$ cat src/rtl/ila_ctrl_pkg.sv
// ila_ctrl_pkg: shared state encodings and default widths for the ILA capture controller.
package ila_ctrl_pkg;
    localparam int STATE_W = 3;
    localparam int DATA_W_DEF = 32;
    localparam int BUFFER_W_DEF = 10;
    typedef enum logic [STATE_W-1:0] {
        IDLE  = 3'd0,
        CLEAR = 3'd1,
        ARMED = 3'd2,
        POST  = 3'd3,
        DONE  = 3'd4
    } state_e;
endpackage

$ cat src/rtl/ila_trig_match.sv
// ila_trig_match: masked level/rising value-match trigger qualified by sample_en.
module ila_trig_match
    import ila_ctrl_pkg::*;
#(
    parameter int DATA_W = DATA_W_DEF
) (
    input  logic              clk_i,
    input  logic              rst_i,
    input  logic [DATA_W-1:0] signal_i,
    input  logic [DATA_W-1:0] mask_i,
    input  logic [DATA_W-1:0] value_i,
    input  logic              edge_i,
    input  logic              ext_trigger_i,
    input  logic              sample_en_i,
    input  logic              clear_i,
    output logic              hit_o
);
    logic match;
    logic prev_match_q;

    assign match = ((signal_i ^ value_i) & mask_i) == '0;
    assign hit_o = sample_en_i & ((edge_i ? (match & ~prev_match_q) : match) | ext_trigger_i);

    always_ff @(posedge clk_i) begin
        if (!rst_i || clear_i) prev_match_q <= 1'b0;
        else if (sample_en_i) prev_match_q <= match;
    end
endmodule

$ cat src/rtl/ila_capture_ctrl.sv
// ila_capture_ctrl: ILA capture sequencer (arm, clear, trigger, post-count, done).
// Optional pre-trigger holdoff via ILA_CAPTURE_HOLDOFF_EN.
module ila_capture_ctrl
    import ila_ctrl_pkg::*;
#(
    parameter int DATA_W   = DATA_W_DEF,
    parameter int BUFFER_W = BUFFER_W_DEF
) (
    input  logic                clk_i,
    input  logic                rst_i,
    input  logic                arm_i,
    input  logic                abort_i,
    input  logic                sample_en_i,
    input  logic [DATA_W-1:0]   signal_i,
    input  logic [DATA_W-1:0]   trig_mask_i,
    input  logic [DATA_W-1:0]   trig_value_i,
    input  logic                trig_edge_i,
    input  logic                ext_trigger_i,
`ifdef ILA_CAPTURE_HOLDOFF_EN
    input  logic [BUFFER_W-1:0] pre_cnt_i,
`endif
    input  logic [BUFFER_W-1:0] post_cnt_i,
    output logic                core_enabled_o,
    output logic                core_rst_soft_o,
    output logic                trigger_out_o,
    output logic [BUFFER_W-1:0] wr_ptr_o,
    output logic [BUFFER_W-1:0] trig_index_o,
    output logic [STATE_W-1:0]  state_o,
    output logic                done_o,
    output logic                irq_o
);
    localparam logic [BUFFER_W-1:0] ONE = {{(BUFFER_W-1){1'b0}}, 1'b1};

    state_e              state_q;
    logic [BUFFER_W-1:0] wr_ptr_q, wr_ptr_d, trig_index_q, remain_q, remain_d, post_q;
    logic                edge_q, core_en_q, core_rst_q, trig_out_q, done_q, irq_q;
    logic                hit, accept;

    assign wr_ptr_d = wr_ptr_q + ONE;
    assign remain_d = remain_q - ONE;

    ila_trig_match #(.DATA_W(DATA_W)) u_match (
        .clk_i         (clk_i),
        .rst_i         (rst_i),
        .signal_i      (signal_i),
        .mask_i        (trig_mask_i),
        .value_i       (trig_value_i),
        .edge_i        (edge_q),
        .ext_trigger_i (ext_trigger_i),
        .sample_en_i   (sample_en_i),
        .clear_i       (state_q == CLEAR),
        .hit_o         (hit)
    );

`ifdef ILA_CAPTURE_HOLDOFF_EN
    logic [BUFFER_W-1:0] pre_q, fill_q;
    // fill saturates, so fill >= pre means at least pre samples of history exist
    assign accept = hit & (fill_q >= pre_q);
`else
    assign accept = hit;
`endif

    always_ff @(posedge clk_i) begin
        if (!rst_i) begin
            state_q      <= IDLE;
            wr_ptr_q     <= '0;
            trig_index_q <= '0;
            remain_q     <= '0;
            post_q       <= '0;
            edge_q       <= 1'b0;
            core_en_q    <= 1'b0;
            core_rst_q   <= 1'b0;
            trig_out_q   <= 1'b0;
            done_q       <= 1'b0;
            irq_q        <= 1'b0;
`ifdef ILA_CAPTURE_HOLDOFF_EN
            pre_q        <= '0;
            fill_q       <= '0;
`endif
        end else begin
            core_rst_q <= 1'b0;
            trig_out_q <= 1'b0;
            irq_q      <= 1'b0;
            if (abort_i) begin
                state_q   <= IDLE;
                core_en_q <= 1'b0;
                done_q    <= 1'b0;
            end else case (state_q)
                IDLE, DONE: if (arm_i) begin
                    state_q    <= CLEAR;
                    post_q     <= post_cnt_i;
                    edge_q     <= trig_edge_i;
                    wr_ptr_q   <= '0;
                    done_q     <= 1'b0;
                    core_rst_q <= 1'b1;
`ifdef ILA_CAPTURE_HOLDOFF_EN
                    pre_q      <= pre_cnt_i;
                    fill_q     <= '0;
`endif
                end
                CLEAR: begin
                    state_q   <= ARMED;
                    core_en_q <= 1'b1;
                end
                ARMED: begin
                    if (sample_en_i) wr_ptr_q <= wr_ptr_d;
`ifdef ILA_CAPTURE_HOLDOFF_EN
                    if (sample_en_i && fill_q != '1) fill_q <= fill_q + ONE;
`endif
                    if (accept) begin
                        trig_index_q <= wr_ptr_q;
                        trig_out_q   <= 1'b1;
                        remain_q     <= post_q;
                        state_q      <= (post_q == '0) ? DONE : POST;
                        if (post_q == '0) begin
                            core_en_q <= 1'b0;
                            done_q    <= 1'b1;
                            irq_q     <= 1'b1;
                        end
                    end
                end
                POST: if (sample_en_i) begin
                    wr_ptr_q <= wr_ptr_d;
                    remain_q <= remain_d;
                    if (remain_q == ONE) begin
                        state_q   <= DONE;
                        core_en_q <= 1'b0;
                        done_q    <= 1'b1;
                        irq_q     <= 1'b1;
                    end
                end
                default: begin
                    state_q   <= IDLE;
                    core_en_q <= 1'b0;
                    done_q    <= 1'b0;
                end
            endcase
        end
    end

    assign core_enabled_o  = core_en_q;
    assign core_rst_soft_o = core_rst_q;
    assign trigger_out_o   = trig_out_q;
    assign wr_ptr_o        = wr_ptr_q;
    assign trig_index_o    = trig_index_q;
    assign state_o         = state_q;
    assign done_o          = done_q;
    assign irq_o           = irq_q;
endmodule

$ cat config.mk
export PLATFORM = ihp-sg13g2
export DESIGN_NAME = ila_capture_ctrl
export DESIGN_NICKNAME = d
export VERILOG_FILES = /design/src/rtl/ila_ctrl_pkg.sv /design/src/rtl/ila_trig_match.sv /design/src/rtl/ila_capture_ctrl.sv
export SDC_FILE = /design/constraint.sdc
export NUM_CORES = 1
export LEC_CHECK = 0
export BUFFER_PORTS_ARGS = -buffer_cell sg13g2_buf_2
export CAP_MARGIN = 25
export CORE_MARGIN = 24
export CORE_UTILIZATION = 48
export CTS_CLUSTER_SIZE = 5
export DETAILED_ROUTE_END_ITERATION = 10
export PLACE_DENSITY = 0.88
export SLEW_MARGIN = 15
export SYNTH_ARGS = -nofsm -noshare
export SYNTH_HDL_FRONTEND = slang
export SYNTH_SLANG_ARGS = --single-unit
$ cat constraint.sdc
create_clock -name clk_i -period 2 [get_ports clk_i]
set_input_delay 0.1 -clock clk_i [delete_from_list [all_inputs] [get_ports clk_i]]
set_output_delay 0.1 -clock clk_i [all_outputs]
set_load 0.05 [all_outputs]
**After elaboration in Yosys (flattened, before gate mapping)**

Index checks and enable logic that the tools add are counted.
Widths: inputs -> output; s select.

- Logic and storage cells: 86
- Flip-flop bits (word level): 50

- Equality and inequality tests: 11
- Multiplexer cells: 31
- Bitwise gates (word level): 11
- $add $sub $neg: 2
- Reductions and logical operators: 19

Operators by type and width:

| kind | count |
|---|---|
| $mux 10 | 4 |
| $pmux 10 s2 | 2 |
| $and 32x32->32 | 1 |
| $logic_not 32->1 | 1 |
| $xor 32x32->32 | 1 |
| $mux 1 | 16 |
| $mux 3 | 5 |
| $pmux 3 s4 | 1 |
| $reduce_and 4->1 | 3 |
| $add 10x1->10 const B | 1 |
| $eq 10x1->1 const B | 1 |
| $logic_not 10->1 | 1 |
| $ne 2x2->1 const B | 5 |
| $sub 10x1->10 const B | 1 |
| $pmux 1 s4 | 2 |
| $eq 3x2->1 const B | 2 |
| $not 1->1 | 6 |
| $reduce_and 3->1 | 2 |
| $reduce_and 6->1 | 1 |
| $reduce_or 2->1 | 3 |
| $reduce_or 3->1 | 2 |
| $reduce_and 5->1 | 1 |
| $reduce_bool 2->1 | 2 |
| $eq 3x1->1 const B | 1 |
| 8 further kinds | 9 |

**Longest topological paths before layout**

Gate-level depths: netlist of the first run.

- Depth after elaboration: 9
- Depth in mapped cells: 9
- Depth with buffers taken out: 6

**Cells and area by module**

From an unflattened synthesis of the first run, not the netlist that was laid out.

- Cell total of the unflattened synthesis: 337
- Area total of the unflattened synthesis: 5,465.9 µm²

By module, submodules not included:

| module | area an instance (µm²) | cells an instance | times used | sequential area each (µm²) |
|---|---|---|---|---|
| ila_capture_ctrl | 4,626.4 | 273 | 1 | 2,400.5 |
| ila_trig_match | 839.5 | 64 | 1 | 49.0 |

**Least setup slack after synthesis of the first run**

Ideal clock, no wire load.

- Path type: flip-flop to flip-flop
- Start: register state_q[1], in the netlist state_o[1]
- End: register wr_ptr_q[9], in the netlist wr_ptr_o[9]
- Clock period less this slack: 1.427 ns
- Stages on the path, launching flop included: 8
- Slack: 0.573 ns
- Arrival: 1.298 ns
- Library setup time: 0.129 ns
- Path buffers: 1
- Cells stage by stage: dfrbpq_1 buf_16 nor2_2 a22oi_1 nor4_2 nand4_1 or3_1 a21oi_2

- Longest elaborated chain between the ends: 4
- Elaborated cells between the ends (all ways): 11
- Classes of those cells: eq/ne (5); mux (1); reduce/logical (5)

RTL lines:

| what | line | RTL |
|---|---|---|
| start: declaration | ila_capture_ctrl.sv:34 | `state_e state_q;` |
| start signal: assignment | ila_capture_ctrl.sv:114 | `state_q <= (post_q == '0) ? DONE : POST;` |
| $eq 3x2->1 (tied with other cells) | ila_capture_ctrl.sv:88 | `end else case (state_q)` |
| $reduce_or 2->1 (on tied branches) | - |  |
| $ne 2x1->1 (no line) (tied with other cells) | - |  |
| $reduce_and 4->1 (no line) | - |  |
| end signal: assignment | ila_capture_ctrl.sv:106 | `if (sample_en_i) wr_ptr_q <= wr_ptr_d;` |
| end signal: assignment | ila_capture_ctrl.sv:123 | `wr_ptr_q <= wr_ptr_d;` |
| end: declaration | ila_capture_ctrl.sv:35 | `logic [BUFFER_W-1:0] wr_ptr_q, wr_ptr_d, trig_index_q, remain_q, remain_d, post_q;` |

Several ways; a longest one is shown, not always the timed one.
A chain may end at the register's enable or synchronous reset.

**Worst setup path in the final report of the first run**

- Start: register state_q[1], in the netlist state_o[1]
- End: register trig_index_q[3], in the netlist trig_index_o[3]

- Longest elaborated chain between the ends: 2

RTL lines:

| what | line | RTL |
|---|---|---|
| $eq 3x2->1 | ila_capture_ctrl.sv:88 |  |
| $reduce_and 3->1 (no line) | - |  |
| end signal: assignment | ila_capture_ctrl.sv:111 | `trig_index_q <= wr_ptr_q;` |
| end: declaration | ila_capture_ctrl.sv:35 |  |

Every way passes these cells.

==> results of run 1 <==
## stage by stage
stage	hold slack [ns]	power, uW	cell area, sq um	setup WS (ns)
finish	0.1197	2009	7757	0.4663
global route	0.1076	2075	7757	0.3640
CTS	0.1099	2017	7757	0.4937
detailed placement	0.2884	1625	7593	0.4124
global placement	0.2823	1615	7593	0.5214
floorplan	0.2395	1517	6394	0.5732
## power breakdown
group          switching [uW]  internal (uW)
sequential               8.02           1360
clock                     223            175
combinational             115            124
total                     346           1660
## cells by family after synthesis
family                    count (synthesis)
buffers and inverters                    30
DFF                                      50
muxes                                    25
AOI/OAI and AO/OA                        62
and+or+nand+nor                         173
other                                     1
xor gates and xnor gates                 42
## cells in the mapped netlist
library cell	count	area share, %
a21oi_1	12	1.8
or4_1	2	0.48
nand3b_1	3	0.63
a21o_1	4	0.84
tiehi	1	0.12
nor4_1	5	0.90
and3_1	5	1.1
nor2_2	1	0.18
buf_2	6	0.90
inv_1	7	0.63
buf_4	2	0.48
nand2_1	22	2.6
nor4_2	2	0.72
xnor2_1	7	1.7
a22oi_1	18	3.2
and4_1	4	0.96
buf_16	1	0.75
or2_1	3	0.45
o21ai_1	24	3.6
and2_1	33	5.0
nand2b_1	8	1.2
nor2b_1	5	0.75
buf_1	14	1.7
dfrbpq_1	50	41
a221oi_1	2	0.48
a21oi_2	2	0.48
nor3_1	17	2.6
nor2_1	29	3.5
nand4_1	16	2.9
xor2_1	35	8.4
nand3_1	14	2.1
nor2b_2	1	0.21
mux2_1	25	7.5
or3_1	3	0.63
## worst max path at each step
stage                 endpoint  slack (ns)  cells after the start
2_1_floorplan      wr_ptr_o[9]        0.57                      7
3_3_place_gp   trig_index_o[8]        0.52                      8
3_5_place_dp   trig_index_o[3]        0.41                      8
4_1_cts        trig_index_o[3]        0.49                      7
5_1_grt        trig_index_o[3]        0.36                      7
6_report       trig_index_o[3]        0.47                      7
## routing by layer
metal | global-route usage, % | up-vias | part of all wire [%]
Metal1 | - | 1739 | -
Metal5 | 0 | - | 0.026
Metal3 | 11.43 | 162 | 42
Metal2 | 21.59 | 1459 | 54
Metal4 | 0 | 2 | 4.4
## state kept, by name (all words and copies together) (netlist names)
register	cells
u_match.prev_match_q	1
remain_q	10
trig_index_o	10
core_enabled_o	1
state_o	3
core_rst_soft_o	1
wr_ptr_o	10
trigger_out_o	1
post_q	10
done_o	1
edge_q	1
irq_o	1
## area by class of cell
class                      instances  area, sq um  share of cell area, %
multi-input combinational        302         3313                  42.71
inverter                           7        38.10                 0.4912
clock buffer                       9        130.6                  1.684
tie                               50        362.9                  4.678
timing repair buffer             162         1430                  18.43
clock inverter                     6        32.66                 0.4211
sequential                        50         2449                  31.58
## cells in the final DEF (no fill, tap or decap), types with 22 or more instances in the layout
master / n
nand2_1: 22
xor2_1: 35
dfrbpq_1: 50
o21ai_1: 24
and2_1: 33
buf_2: 140
nor2_1: 29
mux2_1: 25
tiehi: 50
buf_1: 22
## worst min-delay path: stages
cell and delay (ns):
buf_2 0.07, inv_1 0.05, nand4_1 0.06, o21ai_1 0.04
==> flow_summary.toml, run 1 <==
[setup_path]
cp_data_required_time_ns = 2.11
cp-startpoint = "state_o[1]"
timing.rr.end = "trig_index_o[3]"
crit_chain = "nor2b_2, nand2_1, nor3_1, and3_1, a21oi_2, buf_1, mux2_1"
worst_path_largest_cell_delay_ns = 0.27
cp_top_family = "simple AND/OR/NAND/NOR gates"
end_kind = "flop"
reg2regPathDepth = 7
worst-setup-path-type = "reg2reg"
critPathMaxFanout = 8
crit_path_top_delay_cell = "dfrbpq_1"
crit_buf_inv = 1
arrival_ns = 1.65
reg2reg_slack_ns = 0.47
crit-reg2reg-launch = "state_o[1]"
crit_path_start_kind = "flop"

[sta]
drv_fanout = 0
finalMaxSlewViolations = 0
fmax_mhz = 652.0
finClkSkew_ns = 0.009035
rsz0062_at_grt = "false"
worst_pin_slew_ns = 0.4446
final.setup.tns_ns = 0
setup_viol = 0
hold_viol = 0
slew_headroom_pct = 82.27
min_period_over_period_pct = 76.68
min_period_ns = 1.534

[pwr]
power_leakage_uw = 0.3254
p_per_area_nw_per_um2 = 259.0
ir_drop_mv = 3.188

[clock_tree]
numCtsBuffers = 9
clockBufferDepth = 2
ctsResizeCount = 0
ctsRootBufferMaster = "buf_4"
cts_tree = "done"
worstSkewPairLatency_ns = 0.23
cts_hold_buf = 0
ctsHtreeMaxLevel = 3
cts_sinks = 50
postCtsSetupBuffers = 0
clk_pin_slew_ns = 0.05

[floorplan]
dieArea_sq_um = 25650
coreArea_sq_um = 12260
die_y_um = 160.2
initial_core_util_pct = 49.25
taps = 0
rows = 29
ioPinCount = 141
fp.dieW_um = 160.2

[placed_design]
io_buffer_count = 140
gp_congestion = 0.6179
dp_hpwl_um = 13140
dp.cells = 571

[grt]
grt_pass1_wl_um = 23040
grt-ovfl-total = 0
grt_max_degree = 9
antenna_found_initial = 0
track_usage_pct = 7.959
grt_pass1_vias = 3332

[synthesis]
synth_xor_area_share_pct = 10.10
yosysWarningCount = 1
ys_types = 34
synthSimpleGateAreaFrac_pct = 26.81
synth-seq-cells = 50
synth.mux.area_fraction_pct = 7.513
synth_cells = 383
syn_area_sq_um = 6038
syn_area_per_cell_sq_um = 15.77
yosysSeqAreaShare_pct = 40.57
synth_comb_area_leader = "simple AND/OR/NAND/NOR gates"
synth-compound-area-share_pct = 10.45

[worst_hold_path]
hold_end = "state_o[2]"
hp-class = "in2reg"
holdPathStages = 4
hp-start = "arm_i"

[final_layout]
layout.nets = 695
n_antenna_cell = 0
fin_cells = 586
layout-drive-gt1-share_pct = 26.45
fill_cells = 622
syn_to_final_growth_pct = 28.46
post-route-util_pct = 63.27

[route]
wl_metal2_um = 8392
wl_per_cell_um = 26.49
wl_metal3_um = 6449
vias = 3362
viasPerCell = 5.737
wirelength_um = 15530
drt_iter0_markers = 315
dr.pass1.iters = 4
drcViolationCount = 0
dr_wl_metal4_um = 680
antenna_left = 0

[run_status]
status = "finished clean"

[job]
cap_violations = 0
No activity file was read; power rests on OpenSTA's default activity.
==> inputs of run 2 (changes only) <==
Settings changed: CORE_UTILIZATION 48 to 46.
Clock period 2 ns to 1.35 ns, I/O delays scaled along.
==> flow_summary.toml, run 2 (synthesis results as in run 1) <==
[grt]
grt_pass1_vias = 3418
grtUsagemetal3_pct = 12.25
grt_use_metal2_pct = 21.37
grt_most_used_layer = "Metal2"
antenna_found_initial = 0
grt_pass1_wl_um = 24060
grt-ovfl-total = 0
metal4_usage_pct = 0.03436
track_usage_pct = 8.157
grt_max_degree = 9

[clock_tree]
ctsHtreeMaxLevel = 3
cts_hold_buf = 0
worstSkewPairLatency_ns = 0.23
clockBufferDepth = 2
ctsRootBufferMaster = "buf_4"
cts_sinks = 50
numCtsBuffers = 9
clk_pin_slew_ns = 0.05
cts_tree = "done"

[sta]
drv_fanout = 0
finalMaxSlewViolations = 0
min_period_ns = 1.279
worst_pin_slew_ns = 0.3275
finClkSkew_ns = 0.01006
setup_viol = 0
min_period_over_period_pct = 94.72
hold_viol = 0
fmax_mhz = 782.0
slew_headroom_pct = 86.94
fin_ws_ns = 0.07123

[floorplan]
dieArea_sq_um = 26430
taps = 0
initial_core_util_pct = 48.22
coreArea_sq_um = 12520
rows = 29
fp.dieW_um = 162.6
ioPinCount = 141
die_y_um = 162.6

[route]
dr.pass1.iters = 5
drt_iter0_markers = 292
antenna_left = 0
wl_metal2_um = 8483
dr_wl_metal4_um = 637
wl_per_cell_um = 26.21
wirelength_um = 15880
wl_metal3_um = 6759
vias = 3373
drcViolationCount = 0
viasPerCell = 5.566

[pwr]
total_power_uw = 3005
power_leakage_uw = 0.3306
ir_drop_mv = 6.021
p_per_area_nw_per_um2 = 376.7

[placed_design]
pre_cts_ws_ns = -0.01548
io_buffer_count = 140
gp_congestion = 0.6210
dp_hpwl_um = 13480
dp.cells = 582

[job]
cap_violations = 0

[setup_path]
end_kind = "flop"
reg2regPathDepth = 7
arrival_ns = 1.40
critPathMaxFanout = 4
reg2reg_slack_ns = 0.07
timing.rr.end = "remain_q[7]"
crit_path_start_kind = "flop"
cp_data_required_time_ns = 1.47
worst-setup-path-type = "reg2reg"
crit-reg2reg-launch = "remain_q[3]"

[final_layout]
final_common_cell = "buf_2"
layout_common_cells = "143 x buf_2, 50 x tiehi, 48 x dfrbpq_1"
syn_to_final_growth_pct = 32.12
layout.nets = 714
n_antenna_cell = 0
layout-drive-gt1-share_pct = 27.72
post-route-util_pct = 63.71
fin_cells = 606

[run_status]
status = "finished clean"

[worst_hold_path]
hold_end = "remain_q[6]"
holdPathStages = 3
hp-class = "in2reg"
hp-start = "rst_i"
==> run 2: cell types whose count changed in the layout (fill, tap and decap cells not counted) <==
cell,before,now
and4_1,4,3
nor3_1,17,15
nor4_1,5,4
and3_1,5,4
buf_1,22,36
nor4_2,2,3
buf_8,0,2
buf_4,9,10
dfrbpq_1,50,48
dfrbpq_2,0,2
and4_2,0,1
nor3_2,0,2
buf_2,140,143
and3_2,0,1
==> run 2: per-stage QoR <==
stage	instance area (sq um)	setup TNS, ns	hold slack (ns)
floorplan	6398	0	0.2070
global placement	7709	0	0.2826
detailed placement	7709	-0.02742	0.2927
CTS	7880	0	0.05797
global route	7978	-0.004673	0.06617
finish	7978	0	0.07047
==> run 2: repair_timing <==
action / 4_1_cts / 5_1_grt
endpoints found under the setup margin: 0 / 26
setup buffers: 0 / 8
endpoints found under the hold margin: 0 / 0
gates resized for setup: 0 / 7
==> run 2: worst max-delay path by stage <==
stage	slack [ns]	endpoint	depth (start not counted)	from
after floorplan	0.006	wr_ptr_o[9]	7	state_o[1]
after global placement	0.02	irq_o	8	signal_i[13]
after detailed placement	-0.02	state_o[2]	8	signal_i[9]
after CTS	0.009	trig_index_o[7]	7	state_o[1]
after global routing	-0.005	remain_q[7]	9	state_o[1]
final	0.07	remain_q[7]	7	remain_q[3]
==> run 2: routing by layer <==
layer,vias up,part of all wire [%]
Metal1,1775,-
Metal2,1465,53
Metal3,133,43
Metal4,0,4.0
Metal5,-,0
==> run 2: cell type report <==
cell class                 instances  area (sq um)
clock buffer                      10         137.9
sequential                        50          2453
timing repair buffer             181          1613
tie                               50         362.9
fill                             650          4545
multi-input combinational        302          3340
inverter                           7         38.10
clock inverter                     6         32.66
==> run 2: critical path, stage by stage, from the launching register on <==
cell,delay [ns]
dfrbpq_1,0.21
or4_1,0.27
buf_1,0.11
or3_1,0.18
o21ai_1,0.17
buf_1,0.11
a21oi_1,0.06
nand3_1,0.05
==> run 2: power breakdown <==
part           switching, uW  internal (uW)
logic                    172            188
registers               12.2           2020
clock network            345            268
==> inputs of run 3 (changes only) <==
Settings changed: CORE_ASPECT_RATIO set to 2.
==> flow_summary.toml, run 3 (synthesis results as in run 1) <==
[run_status]
status = "finished clean"

[grt]
track_usage_pct = 8.494
grt_pass1_vias = 3480
antenna_found_initial = 0
grt_pass1_wl_um = 24750
grt-ovfl-total = 0
grt_most_used_layer = "Metal2"
grtUsagemetal3_pct = 12.06
grt_use_metal2_pct = 22.71
metal4_usage_pct = 0.2171
grt_max_degree = 9

[floorplan]
rows = 42
fp.dieW_um = 129.0
dieArea_sq_um = 27100
ioPinCount = 141
coreArea_sq_um = 12800
initial_core_util_pct = 47.17
taps = 0
die_y_um = 210.0

[setup_path]
worst-setup-path-type = "reg2reg"
crit_path_start_kind = "flop"
critPathMaxFanout = 8
arrival_ns = 1.36
cp_data_required_time_ns = 1.39
end_kind = "flop"

[clock_tree]
cts_hold_buf = 0
worstSkewPairLatency_ns = 0.18
numCtsBuffers = 9
cts_tree = "done"
cts_sinks = 50
ctsRootBufferMaster = "buf_8"
clk_pin_slew_ns = 0.03
ctsHtreeMaxLevel = 3
clockBufferDepth = 2

[route]
drcViolationCount = 0
wirelength_um = 16670
drt_iter0_markers = 277
wl_metal3_um = 6916
vias = 3573
wl_per_cell_um = 27.42
antenna_left = 0
viasPerCell = 5.877
dr_wl_metal4_um = 1108
wl_metal2_um = 8642
dr.pass1.iters = 5

[sta]
slew_headroom_pct = 89.04
rsz0062_at_grt = "true"
min_period_over_period_pct = 97.39
fmax_mhz = 760.6
hold_viol = 0
drv_fanout = 0
worst_pin_slew_ns = 0.2748
finClkSkew_ns = 0.003821
setup_viol = 0
min_period_ns = 1.315
finalMaxSlewViolations = 0

[final_layout]
layout.nets = 716
layout_common_cells = "147 x buf_2, 50 x tiehi, 48 x dfrbpq_1"
syn_to_final_growth_pct = 34.16
layout-drive-gt1-share_pct = 28.45
fill_cells = 669
fin_cells = 608
final_common_cell = "buf_2"
n_antenna_cell = 0

[placed_design]
dp_hpwl_um = 14030
io_buffer_count = 140
dp.cells = 588
gp_congestion = 0.6528

[job]
cap_violations = 0

[pwr]
power_leakage_uw = 0.3425
total_power_uw = 3304
p_per_area_nw_per_um2 = 407.8
ir_drop_mv = 6.953

[worst_hold_path]
hp-class = "in2reg"
==> run 3: where the power goes <==
| part | switching, uW | internal (uW) |
|---|---|---|
| registers | 10.9 | 2030 |
| logic | 180 | 192 |
| clock network | 378 | 512 |
==> run 3: worst max-delay path, stage by stage, from the launching register on <==
cell      delay [ns]
dfrbpq_2        0.21
nor2b_2         0.15
nand2_1         0.09
nor3_2          0.13
and3_1          0.19
buf_2           0.11
buf_8           0.09
a21oi_1         0.09
nor3_2          0.12
==> run 3: area by class of cell <==
class / count / area, sq um / area share (%)
inverters: 7 / 38.10 / 0.4703
multi-input cells: 302 / 3346 / 41.30
clock buffers: 10 / 219.5 / 2.710
clock inverters: 6 / 32.66 / 0.4031
repair buffers: 183 / 1649 / 20.36
tie cells: 50 / 362.9 / 4.479
flip-flops and latches: 50 / 2453 / 30.28
==> run 3: through the flow <==
step | utilization [%] | hold WS (ns) | cell area (sq um) | setup slack [ns] | setup TNS, ns
after floorplan | - | 0.2070 | 6398 | 0.006274 | 0
after global placement | 60.67 | 0.2842 | 7767 | 0.06004 | 0
after detailed placement | 60.67 | 0.2865 | 7767 | -0.01500 | -0.04440
after CTS | 62.64 | 0.1140 | 8020 | 0.02632 | 0
after global routing | 63.28 | 0.1176 | 8101 | -0.02696 | -0.06390
final | 63.28 | 0.1190 | 8101 | 0.03528 | 0
==> run 3: timing repair <==
| item | 4_1_cts | 5_1_grt |
|---|---|---|
| setup endpoints to repair | 0 | 22 |
| resized for setup | 0 | 7 |
| setup buffers | 0 | 4 |
==> run 3: worst paths after layout <==
path                            startpoint           to  slack (ns)  cells past startpoint
worst max register to register  state_o[1]  remain_q[3]        0.04                      8
worst min register to register      done_o       done_o        0.29                      2
worst min-delay path                 rst_i  wr_ptr_o[1]        0.12                      3
worst max-delay path            state_o[1]  remain_q[3]        0.04                      8
==> run 3: per-layer routing <==
layer   up-vias  part of all wire [%]
Metal5        -                 0.030
Metal2     1586                    52
Metal4        2                   6.6
Metal3      202                    41
Metal1     1783                     -
